$ cat config.mk
export PLATFORM = ihp-sg13g2
export DESIGN_NAME = base_cfifo
export DESIGN_NICKNAME = d
export VERILOG_FILES = /design/src/rtl/base_cfifo.sv
export SDC_FILE = /design/constraint.sdc
export NUM_CORES = 1
export LEC_CHECK = 0
export BUFFER_PORTS_ARGS = -buffer_cell sg13g2_buf_4
export CORE_UTILIZATION = 52
export DETAILED_ROUTE_END_ITERATION = 8
export PLACE_DENSITY = 0.75
export SLEW_MARGIN = 20
export SYNTH_ARGS = -nofsm -noshare
export SYNTH_HDL_FRONTEND = slang
export SYNTH_SLANG_ARGS = --single-unit
$ cat constraint.sdc
create_clock -name clk -period 1 [get_ports clk]
set_input_delay 0.05 -clock clk [delete_from_list [all_inputs] [get_ports clk]]
set_output_delay 0.05 -clock clk [all_outputs]
set_load 0.05 [all_outputs]
$ cat src/rtl/base_cfifo.sv
// RAM-backed valid/ready FIFO with registered output beat, occupancy count, credit-slack ready and flush.
// Latency 2 cycles write->o_v; i_r is advisory only: beats are stored while the array has room.
// Optional sticky overflow flag err is built only when BASE_CFIFO_ERR_EN is defined.
module base_cfifo #(
    parameter int    width     = 1,
    parameter int    LOG_DEPTH = 3,
    parameter int    DEPTH     = 2**LOG_DEPTH,
    parameter int    SLACK     = 2,
    parameter string ramstyle  = "no_rw_check"
) (
    input  logic             clk,
    input  logic             reset,
    input  logic             flush,
    input  logic             i_v,
    input  logic [width-1:0] i_d,
    output logic             i_r,
    output logic             o_v,
    output logic [width-1:0] o_d,
    input  logic             o_r,
    output logic [LOG_DEPTH:0] cnt,
    output logic             empty
`ifdef BASE_CFIFO_ERR_EN
    ,
    output logic             err
`endif
);

    localparam int CW = LOG_DEPTH + 1;
    localparam int PW = LOG_DEPTH;
    localparam logic [CW-1:0] ARR_MAX = CW'(DEPTH);
    localparam logic [CW-1:0] RDY_MAX = CW'(DEPTH - SLACK);

    (* ramstyle = ramstyle *) logic [width-1:0] mem [DEPTH];

    logic [PW-1:0] wr_ptr, rd_ptr;
    logic [CW-1:0] arr_cnt, arr_cnt_next, cnt_next;
    logic          arr_full, acc, ld, pop;

    always_comb begin
        arr_full     = (arr_cnt == ARR_MAX);
        acc          = i_v & ~arr_full;
        ld           = (arr_cnt != '0) & (~o_v | o_r);
        pop          = o_v & o_r;
        arr_cnt_next = arr_cnt + CW'(acc) - CW'(ld);
        cnt_next     = flush ? '0 : (cnt + CW'(acc) - CW'(pop));
    end

    always_ff @(posedge clk) begin
        if (reset) begin
            wr_ptr  <= '0;
            rd_ptr  <= '0;
            arr_cnt <= '0;
            cnt     <= '0;
            o_v     <= 1'b0;
            i_r     <= 1'b1;
            empty   <= 1'b1;
        end else begin
            if (flush) begin
                wr_ptr  <= '0;
                rd_ptr  <= '0;
                arr_cnt <= '0;
                o_v     <= 1'b0;
            end else begin
                if (acc) wr_ptr <= wr_ptr + PW'(1);
                if (ld)  rd_ptr <= rd_ptr + PW'(1);
                arr_cnt <= arr_cnt_next;
                o_v     <= ld | (o_v & ~o_r);
            end
            cnt   <= cnt_next;
            i_r   <= (cnt_next <= RDY_MAX);
            empty <= (cnt_next == '0);
        end
    end

    // Read and write never hit the same entry: a load needs a non-empty array,
    // and a write needs a non-full one, so rd_ptr == wr_ptr cannot coincide with both.
    always_ff @(posedge clk) begin
        if (acc) mem[wr_ptr] <= i_d;
        if (ld)  o_d <= mem[rd_ptr];
    end

`ifdef BASE_CFIFO_ERR_EN
    always_ff @(posedge clk) begin
        if (reset)
            err <= 1'b0;
        else if (i_v & arr_full)
            err <= 1'b1;
    end
`endif

endmodule

==> results of run 1 <==
cell usage after synthesis (4+ instances only):
cell type / n
o21ai_1: 4
xor2_1: 4
mux2_1: 9
dfrbpq_1: 26
buf_1: 5
nor2_1: 16
inv_1: 5
nor3_1: 7
nand2_1: 5
a21o_1: 6
a21oi_1: 10
nor2b_1: 5
xnor2_1: 7
nand3_1: 8
flip-flops by register name, summed over array words and instances (netlist names):
register / cells
arr_cnt: 4
rd_ptr: 3
i_r: 1
empty: 1
o_v: 1
wr_ptr: 3
o_d: 1
mem: 8
cnt: 4
per-stage QoR:
stage	util, %	instance area (um2)
2_1_floorplan	-	2750
3_3_place_gp	64.4	3050
3_5_place_dp	64.4	3050
4_1_cts	67.2	3180
5_1_grt	69.7	3300
6_report	69.7	3300
power by group through the flow:
stage	combinational, uW	clock, uW	sequential (uW)
after floorplan	111	0	1540
after global placement	211	0	1510
after detailed placement	215	0	1510
after CTS	220	448	1490
after global routing	255	492	1490
final	234	427	1490
logic make-up after synthesis:
kind of cell | count (synthesis)
compound gates | 25
other cells | 1
xor+xnor | 11
buf+inv | 10
simple gates | 58
flops | 26
mux | 11
repair_timing:
action	4_1_cts	5_1_grt
setup buffers	3	6
pin swaps	4	6
gates resized for setup	4	13
setup endpoints to repair	10	19
per-layer routing:
| layer | wire length (um) | GRT usage [%] | share of wire [%] |
|---|---|---|---|
| Metal4 | 63 | 0 | 1.5 |
| Metal5 | 0 | 0 | 0 |
| Metal3 | 1430 | 6.68 | 35 |
| Metal2 | 2640 | 16.5 | 64 |
how the worst max path moves through the flow:
stage / startpoint / endpoint
5_1_grt: arr_cnt[1] / arr_cnt[0]
6_report: arr_cnt[2] / empty
4_1_cts: arr_cnt[0] / arr_cnt[3]
3_3_place_gp: arr_cnt[2] / empty
2_1_floorplan: arr_cnt[1] / mem[4]
3_5_place_dp: arr_cnt[1] / mem[6]
area by class of cell:
class	count	area [um2]	share of cell area [%]
flip-flops and latches	26	1290	39.0
multi-input cells	105	1270	38.5
repair buffers	42	439	13.3
tie cells	26	189	5.71
clock buffers	6	79.8	2.42
inverters	5	27.2	0.824
clock inverters	2	10.9	0.330
worst reg2reg max path, delay by kind of cell, from the launching register on:
| family | cells | stage delay [ns] |
|---|---|---|
| AO/OA/AOI/OAI | 3 | 0.31 |
| buffers and inverters | 1 | 0.10 |
| flip-flops | 1 | 0.19 |
| AND/OR/NAND/NOR | 2 | 0.30 |
==> flow_metrics.env, run 1 <==
export IMPL_status="finished with violations"
export IMPL_violations="setup timing"
export IMPL_timing_final_crit_share_pct=103
export IMPL_cts_tree="done"
export IMPL_hold_class="input pin to flop"
export IMPL_die_x_um=105
export IMPL_clock_skew_ns=0.00364
export IMPL_clkPwrFrac_pct=19.8
export IMPL_cp_end_kind="flop"
export IMPL_drtIter0Drc=92
export IMPL_initial_utilization_pct=53.6
export IMPL_ys_types=29
export IMPL_setup_viol=3
export IMPL_cts_buffer_depth=2
export IMPL_cpPeakStageDelay_ns=0.19
export IMPL_drt_wirelength_per_cell_um=19.5
export IMPL_fmax_mhz=975
export IMPL_row_count=18
export IMPL_whs_ns=0.0683
export IMPL_nets=217
export IMPL_drv_fanout=0
export IMPL_drive_above_1_share_pct=21.7
export IMPL_r2r_slack_ns=-0.03
export IMPL_tap_cells=0
export IMPL_swShare_pct=17.3
export IMPL_rr_endpoint="empty"
export IMPL_synth_comb_area_leader="simple AND/OR/NAND/NOR gates"
export IMPL_pwr_share_seq_pct=69.3
export IMPL_worst_pin_slew_ns=0.179
export IMPL_place_ws_ns=-0.0410
export IMPL_synth_flop_cell="dfrbpq_1"
export IMPL_yosys_area_top_type="dfrbpq_1"
export IMPL_hold_buffers=0
export IMPL_ys_ff_latch=26
export IMPL_hold_violations=0
export IMPL_rsz0062_at_grt="true"
export IMPL_drc=0
export IMPL_p_per_area_mw_per_mm2=652
export IMPL_hp_start="reset"
export IMPL_synth_top_area_share_pct=50.2
export IMPL_area_delta_synth_final_pct=30.1
export IMPL_dieArea_mm2=0.0110
export IMPL_final_cell_mix="tiehi (26), buf_1 (24), dfrbpq_1 (19)"
export IMPL_whs_path_depth=4
export IMPL_syn_area_mm2=0.00254
export IMPL_timing_rr_start="arr_cnt[2]"
export IMPL_nFillCells=227
export IMPL_yosysSeqAreaShare_pct=50.2
export IMPL_port_buffers=13
export IMPL_slowest_stage="dfrbpq_2"
export IMPL_synthMuxAreaShare_pct=9.44
export IMPL_power_leakage_uw=0.108
export IMPL_crit_required_ns=1.08
export IMPL_grt_pass1_wl_um=6490
export IMPL_grt_pass1_vias=1092
export IMPL_clkLatencyLatePin_ns=0.20
export IMPL_routed_via_count=1156
export IMPL_die_h_um=105
export IMPL_ff2ff_path_depth=6
export IMPL_grt_max_degree=9
export IMPL_grt_overflow_total=0
export IMPL_synth_simple_area_share_pct=20.7
export IMPL_fin_crit_ns=1.03
export IMPL_path_common_cell="a21oi_2"
export IMPL_cts_reportedPaths_clkPinSlew_ns=0.05
export IMPL_cp_max_fo=4
export IMPL_power_internal_uw=1780
export IMPL_antenna_diode_count=0
export IMPL_dp_cells=195
export IMPL_worstPathArrival_ns=1.10
export IMPL_grt_usage_pct=5.47
export IMPL_coreArea_mm2=0.00474
export IMPL_worstPathCellList="nor3_2 -> a21oi_2 -> buf_1 -> nor4_1 -> o21ai_1 -> a21oi_2"
export IMPL_cts_sinks=26
export IMPL_cp_num_buf_inv=1
export IMPL_synth_area_top_cells="dfrbpq_1 (50%), mux2_1 (6.4%), nor2_1 (4.6%)"
export IMPL_synth_xor_area_share_pct=6.29
export IMPL_cp_num_cells=6
export IMPL_comb_power_share_pct=10.9
export IMPL_htreeDepth=2
export IMPL_avgSynthCellArea_um2=17.9
export IMPL_drv_slew=0
export IMPL_routed_wl_um=4140
export IMPL_p_sw_uw=373
export IMPL_layout_setup_ws_ns=-0.0259
export IMPL_antenna_found_initial=0
export IMPL_cts_buffers=5
export IMPL_yosys_warnings=1
export IMPL_synth_compound_area_share_pct=10.6
export IMPL_viasPerCell=5.45
export IMPL_firstDrtPassIters=4
export IMPL_ant_nets=0
export IMPL_crit_type="flop to flop"
export IMPL_synth_cells=142
export IMPL_finalPower_uw=2150
export IMPL_relSlewSlack_pct=92.8
export IMPL_dp_hpwl_um=3060
export IMPL_peakVddDrop_uv=3960
export IMPL_gp_congestion=0.471
export IMPL_fin_cells=212
export IMPL_crit_family="compound AO/OA/AOI/OAI gates"
export IMPL_root_buffer="buf_4"
export IMPL_maxCapViolations=0
export IMPL_layout_commonest_cell="tiehi"
export IMPL_whs_endpoint="arr_cnt[2]"
export IMPL_io_pins=14
export IMPL_setup_tns_final_ns=-0.0427
export IMPL_cp_start_kind="flop"
Power figures use the tool's default switching activity.
==> inputs of run 2 (changes only) <==
- RECOVER_POWER: unset -> 25
==> flow_metrics.env, run 2 (same netlist as run 1, synthesis figures left out) <==
export IMPL_clkLatencyLatePin_ns=0.20
export IMPL_nets=217
export IMPL_antenna_found_initial=0
export IMPL_relSlewSlack_pct=91.3
export IMPL_timing_final_crit_share_pct=102
export IMPL_drive_above_1_share_pct=19.8
export IMPL_firstDrtPassIters=4
export IMPL_hold_buffers=0
export IMPL_fmax_mhz=985
export IMPL_crit_type="flop to flop"
export IMPL_layout_setup_ws_ns=-0.0157
export IMPL_drc=0
export IMPL_cts_reportedPaths_clkPinSlew_ns=0.05
export IMPL_worstPathArrival_ns=1.09
export IMPL_dp_hpwl_um=3060
export IMPL_cts_buffers=5
export IMPL_maxCapViolations=0
export IMPL_nFillCells=228
export IMPL_finalPower_uw=2140
export IMPL_setup_viol=2
export IMPL_viasPerCell=5.43
export IMPL_root_buffer="buf_4"
export IMPL_dieArea_mm2=0.0110
export IMPL_rsz0062_at_grt="true"
export IMPL_htreeDepth=2
export IMPL_area_delta_synth_final_pct=28.9
export IMPL_wl_metal4_um=65
export IMPL_grt_pass1_vias=1092
export IMPL_die_h_um=105
export IMPL_cts_buffer_depth=2
export IMPL_status="finished with violations"
export IMPL_peakVddDrop_uv=3960
export IMPL_routed_wl_um=4140
export IMPL_initial_utilization_pct=53.6
export IMPL_gp_congestion=0.471
export IMPL_hold_violations=0
export IMPL_cp_max_fo=3
export IMPL_die_x_um=105
export IMPL_drt_wirelength_per_cell_um=19.5
export IMPL_hold_class="input pin to flop"
export IMPL_drv_fanout=0
export IMPL_clock_skew_ns=0.00369
export IMPL_cts_tree="done"
export IMPL_row_count=18
export IMPL_io_pins=14
export IMPL_setup_tns_final_ns=-0.0309
export IMPL_ant_nets=0
export IMPL_cp_start_kind="flop"
export IMPL_power_leakage_uw=0.109
export IMPL_max_flop_register="mem"
export IMPL_violations="setup timing"
export IMPL_whs_ns=0.0675
export IMPL_reg_largest_list="mem (8), arr_cnt (4), cnt (4)"
export IMPL_final_util_pct=69.1
export IMPL_routed_via_count=1151
export IMPL_fin_crit_ns=1.02
export IMPL_grt_max_degree=9
export IMPL_worst_pin_slew_ns=0.219
export IMPL_coreArea_mm2=0.00474
export IMPL_cp_end_kind="flop"
export IMPL_p_per_area_mw_per_mm2=653
export IMPL_port_buffers=13
export IMPL_layout_commonest_cell="buf_1"
export IMPL_antenna_diode_count=0
export IMPL_wl_metal3_um=1440
export IMPL_drtIter0Drc=96
export IMPL_largest_reg_flops=8
export IMPL_final_cell_mix="buf_1 (28), tiehi (26), dfrbpq_1 (19)"
export IMPL_drt_metal2_wl_um=2640
export IMPL_grt_usage_pct=5.47
export IMPL_crit_required_ns=1.08
export IMPL_tap_cells=0
export IMPL_grt_pass1_wl_um=6490
export IMPL_cts_sinks=26
export IMPL_grt_overflow_total=0
export IMPL_drv_slew=0
==> run 2: layout make-up <==
| class | instances | area [um2] | share of cell area (%) |
|---|---|---|---|
| flip-flops and latches | 26 | 1290 | 39.3 |
| multi-input cells | 105 | 1270 | 38.8 |
| repair buffers | 42 | 410 | 12.5 |
| tie cells | 26 | 189 | 5.76 |
| clock buffers | 6 | 79.8 | 2.44 |
| inverters | 5 | 27.2 | 0.831 |
| clock inverters | 2 | 10.9 | 0.333 |
==> run 2: where the power goes <==
| group | switching (uW) | total [uW] | internal, uW |
|---|---|---|---|
| combinational | 123 | 221 | 98.9 |
| clock | 225 | 428 | 202 |
| sequential | 24.6 | 1490 | 1470 |
| total | 373 | 2140 | 1770 |
==> run 2: worst paths after layout <==
check              from  slack [ns]      to  cells past startpoint
max          arr_cnt[2]       -0.02   empty                      6
min                 i_d        0.07  mem[4]                      2
max reg2reg  arr_cnt[2]       -0.02   empty                      6
min reg2reg         o_d        0.31     o_d                      2
==> run 2: critical path, stage by stage, from the launching register on <==
cell and delay (ns):
dfrbpq_2 0.19, nor3_2 0.14, a221oi_1 0.12, buf_1 0.09
a22oi_1 0.09, mux2_1 0.20, a21oi_2 0.06
==> run 2: through the flow <==
step | instance area, um2 | cells | worst slack [ns]
6_report | 3270 | 212 | -0.0157
5_1_grt | 3270 | 212 | -0.117
4_1_cts | 3180 | 206 | 0.00847
3_5_place_dp | 3050 | 195 | -0.0410
3_3_place_gp | 3050 | 195 | -0.0263
2_1_floorplan | 2750 | 167 | 0.00486
==> run 2: repair_timing <==
action | in CTS | in global routing
resized for setup | 4 | 13
endpoints found under the setup margin | 10 | 19
setup buffers | 3 | 6
pin swaps | 4 | 6
==> run 2: layer usage <==
| layer | GRT usage, % | part of all wire [%] | vias up |
|---|---|---|---|
| Metal3 | 6.68 | 35 | 16 |
| Metal4 | 0 | 1.6 | 0 |
| Metal1 | - | - | 634 |
| Metal5 | 0 | 0 | - |
| Metal2 | 16.5 | 64 | 501 |
==> inputs of run 3 (changes only) <==
- CORE_MARGIN: unset -> 22
==> flow_metrics.env, run 3 (same netlist as run 1, synthesis figures left out) <==
export IMPL_status="finished with violations"
export IMPL_violations="setup timing"
export IMPL_tap_cells=0
export IMPL_hold_violations=0
export IMPL_peakVddDrop_uv=5240
export IMPL_cts_sinks=26
export IMPL_layout_area_seq_mm2=0.00129
export IMPL_viasPerCell=5.47
export IMPL_drc=0
export IMPL_cp_max_fo=5
export IMPL_maxCapViolations=0
export IMPL_layout_commonest_cell="buf_1"
export IMPL_timing_rr_start="arr_cnt[2]"
export IMPL_largest_reg_flops=8
export IMPL_drt_wirelength_per_cell_um=20.9
export IMPL_setup_tns_final_ns=-0.309
export IMPL_gp_congestion=0.485
export IMPL_rr_endpoint="arr_cnt[0]"
export IMPL_dieArea_mm2=0.0130
export IMPL_ff2ff_path_depth=6
export IMPL_cts_buffer_depth=2
export IMPL_io_pins=14
export IMPL_drtIter0Drc=100
export IMPL_root_buffer="buf_4"
export IMPL_nets=222
export IMPL_final_cell_mix="buf_1 (31), tiehi (26), dfrbpq_1 (19)"
export IMPL_drv_slew=0
export IMPL_cpPeakStageDelay_ns=0.22
export IMPL_port_buffers=13
export IMPL_clock_skew_ns=0.00615
export IMPL_relSlewSlack_pct=91.1
export IMPL_hp_start="reset"
export IMPL_worstPathArrival_ns=1.16
export IMPL_max_flop_register="mem"
export IMPL_row_count=18
export IMPL_whs_endpoint="arr_cnt[2]"
export IMPL_reg_largest_list="mem (8), arr_cnt (4), cnt (4)"
export IMPL_p_per_area_mw_per_mm2=641
export IMPL_cp_num_buf_inv=1
export IMPL_area_delta_synth_final_pct=30.8
export IMPL_crit_required_ns=1.07
export IMPL_routed_wl_um=4520
export IMPL_htreeDepth=2
export IMPL_nFillCells=225
export IMPL_rsz0062_at_grt="true"
export IMPL_whs_ns=0.0545
export IMPL_die_h_um=114
export IMPL_cts_buffers=5
export IMPL_dp_cells=194
export IMPL_setup_viol=9
export IMPL_timing_final_crit_share_pct=109
export IMPL_grt_pass1_wl_um=6880
export IMPL_hold_class="input pin to flop"
export IMPL_cts_reportedPaths_clkPinSlew_ns=0.05
export IMPL_cts_tree="done"
export IMPL_drive_above_1_share_pct=19.9
export IMPL_hold_buffers=0
export IMPL_grt_pass1_vias=1134
export IMPL_grt_overflow_total=0
export IMPL_antenna_diode_count=0
export IMPL_cp_end_kind="flop"
export IMPL_r2r_slack_ns=-0.09
export IMPL_crit_family="simple AND/OR/NAND/NOR gates"
export IMPL_routed_via_count=1181
export IMPL_cp_start_kind="flop"
export IMPL_die_x_um=114
export IMPL_clkLatencyLatePin_ns=0.20
export IMPL_worst_pin_slew_ns=0.224
export IMPL_dp_hpwl_um=3190
export IMPL_power_leakage_uw=0.107
export IMPL_grt_max_degree=9
export IMPL_drv_fanout=0
export IMPL_multi_input_area_mm2=0.00127
export IMPL_crit_type="flop to flop"
export IMPL_path_common_cell="xnor2_1"
export IMPL_ant_nets=0
export IMPL_grt_usage_pct=4.85
export IMPL_layout_setup_ws_ns=-0.0937
export IMPL_firstDrtPassIters=4
export IMPL_finalPower_uw=2130
export IMPL_coreArea_mm2=0.00474
export IMPL_fin_cells=216
export IMPL_worstPathCellList="buf_1 -> nor4_2 -> nor2_2 -> xnor2_1 -> xnor2_1 -> nor2_1"
export IMPL_antenna_found_initial=0
export IMPL_fmax_mhz=914
export IMPL_initial_utilization_pct=53.6
export IMPL_slowest_stage="nor4_2"
export IMPL_fin_crit_ns=1.09
export IMPL_whs_path_depth=4
-- run 3: changes by cell type in the layout (fill, tap and decap cells not counted), sizes merged --
cell	before	now
buf	48	52
-- run 3: cell type report --
class                   instances  area share, %
clock inverters                 2          0.328
repair buffers                 47           14.1
clock buffers                   5           2.19
tie cells                      26           5.68
inverters                       5          0.820
multi-input cells             105           38.1
flip-flops and latches         26           38.7
-- run 3: how the worst max path moves through the flow --
stage / endpoint / start / depth (start not counted)
finish: arr_cnt[0] / arr_cnt[2] / 6
global route: arr_cnt[0] / arr_cnt[2] / 6
CTS: empty / o_v / 6
detailed placement: arr_cnt[0] / arr_cnt[1] / 6
global placement: empty / arr_cnt[2] / 6
floorplan: mem[4] / arr_cnt[1] / 5
-- run 3: per-stage QoR --
step                utilization [%]  setup WS, ns  instance area, um2
detailed placement             64.2       -0.0478                3040
global placement               64.2       -0.0412                3040
floorplan                         -       0.00486                2750
global route                   70.1        -0.201                3320
CTS                            66.4       -0.0282                3150
finish                         70.1       -0.0937                3320
-- run 3: routing by layer --
metal / up-vias / track usage, % / routed length, um
Metal1: 644 / - / -
Metal2: 515 / 14.0 / 2800
Metal4: 0 / 0 / 115
Metal5: - / 0 / 0
Metal3: 22 / 6.41 / 1610
-- run 3: worst min-delay path: stages --
cell and delay [ns]:
buf_4 0.07, nor2_1 0.04, o21ai_1 0.04, nor2b_1 0.03
-- run 3: what timing repair did --
| item | in CTS | in global routing |
|---|---|---|
| endpoints found under the hold margin | 0 | 0 |
| pin swaps | 3 | 17 |
| gates resized for setup | 4 | 15 |
| setup endpoints to repair | 9 | 18 |
| setup buffers | 0 | 15 |
-- run 3: power breakdown --
group | total, uW | internal, uW | switching, uW
clock network | 405 | 191 | 214
registers | 1490 | 1470 | 24.6
logic | 233 | 104 | 129
total | 2130 | 1760 | 368
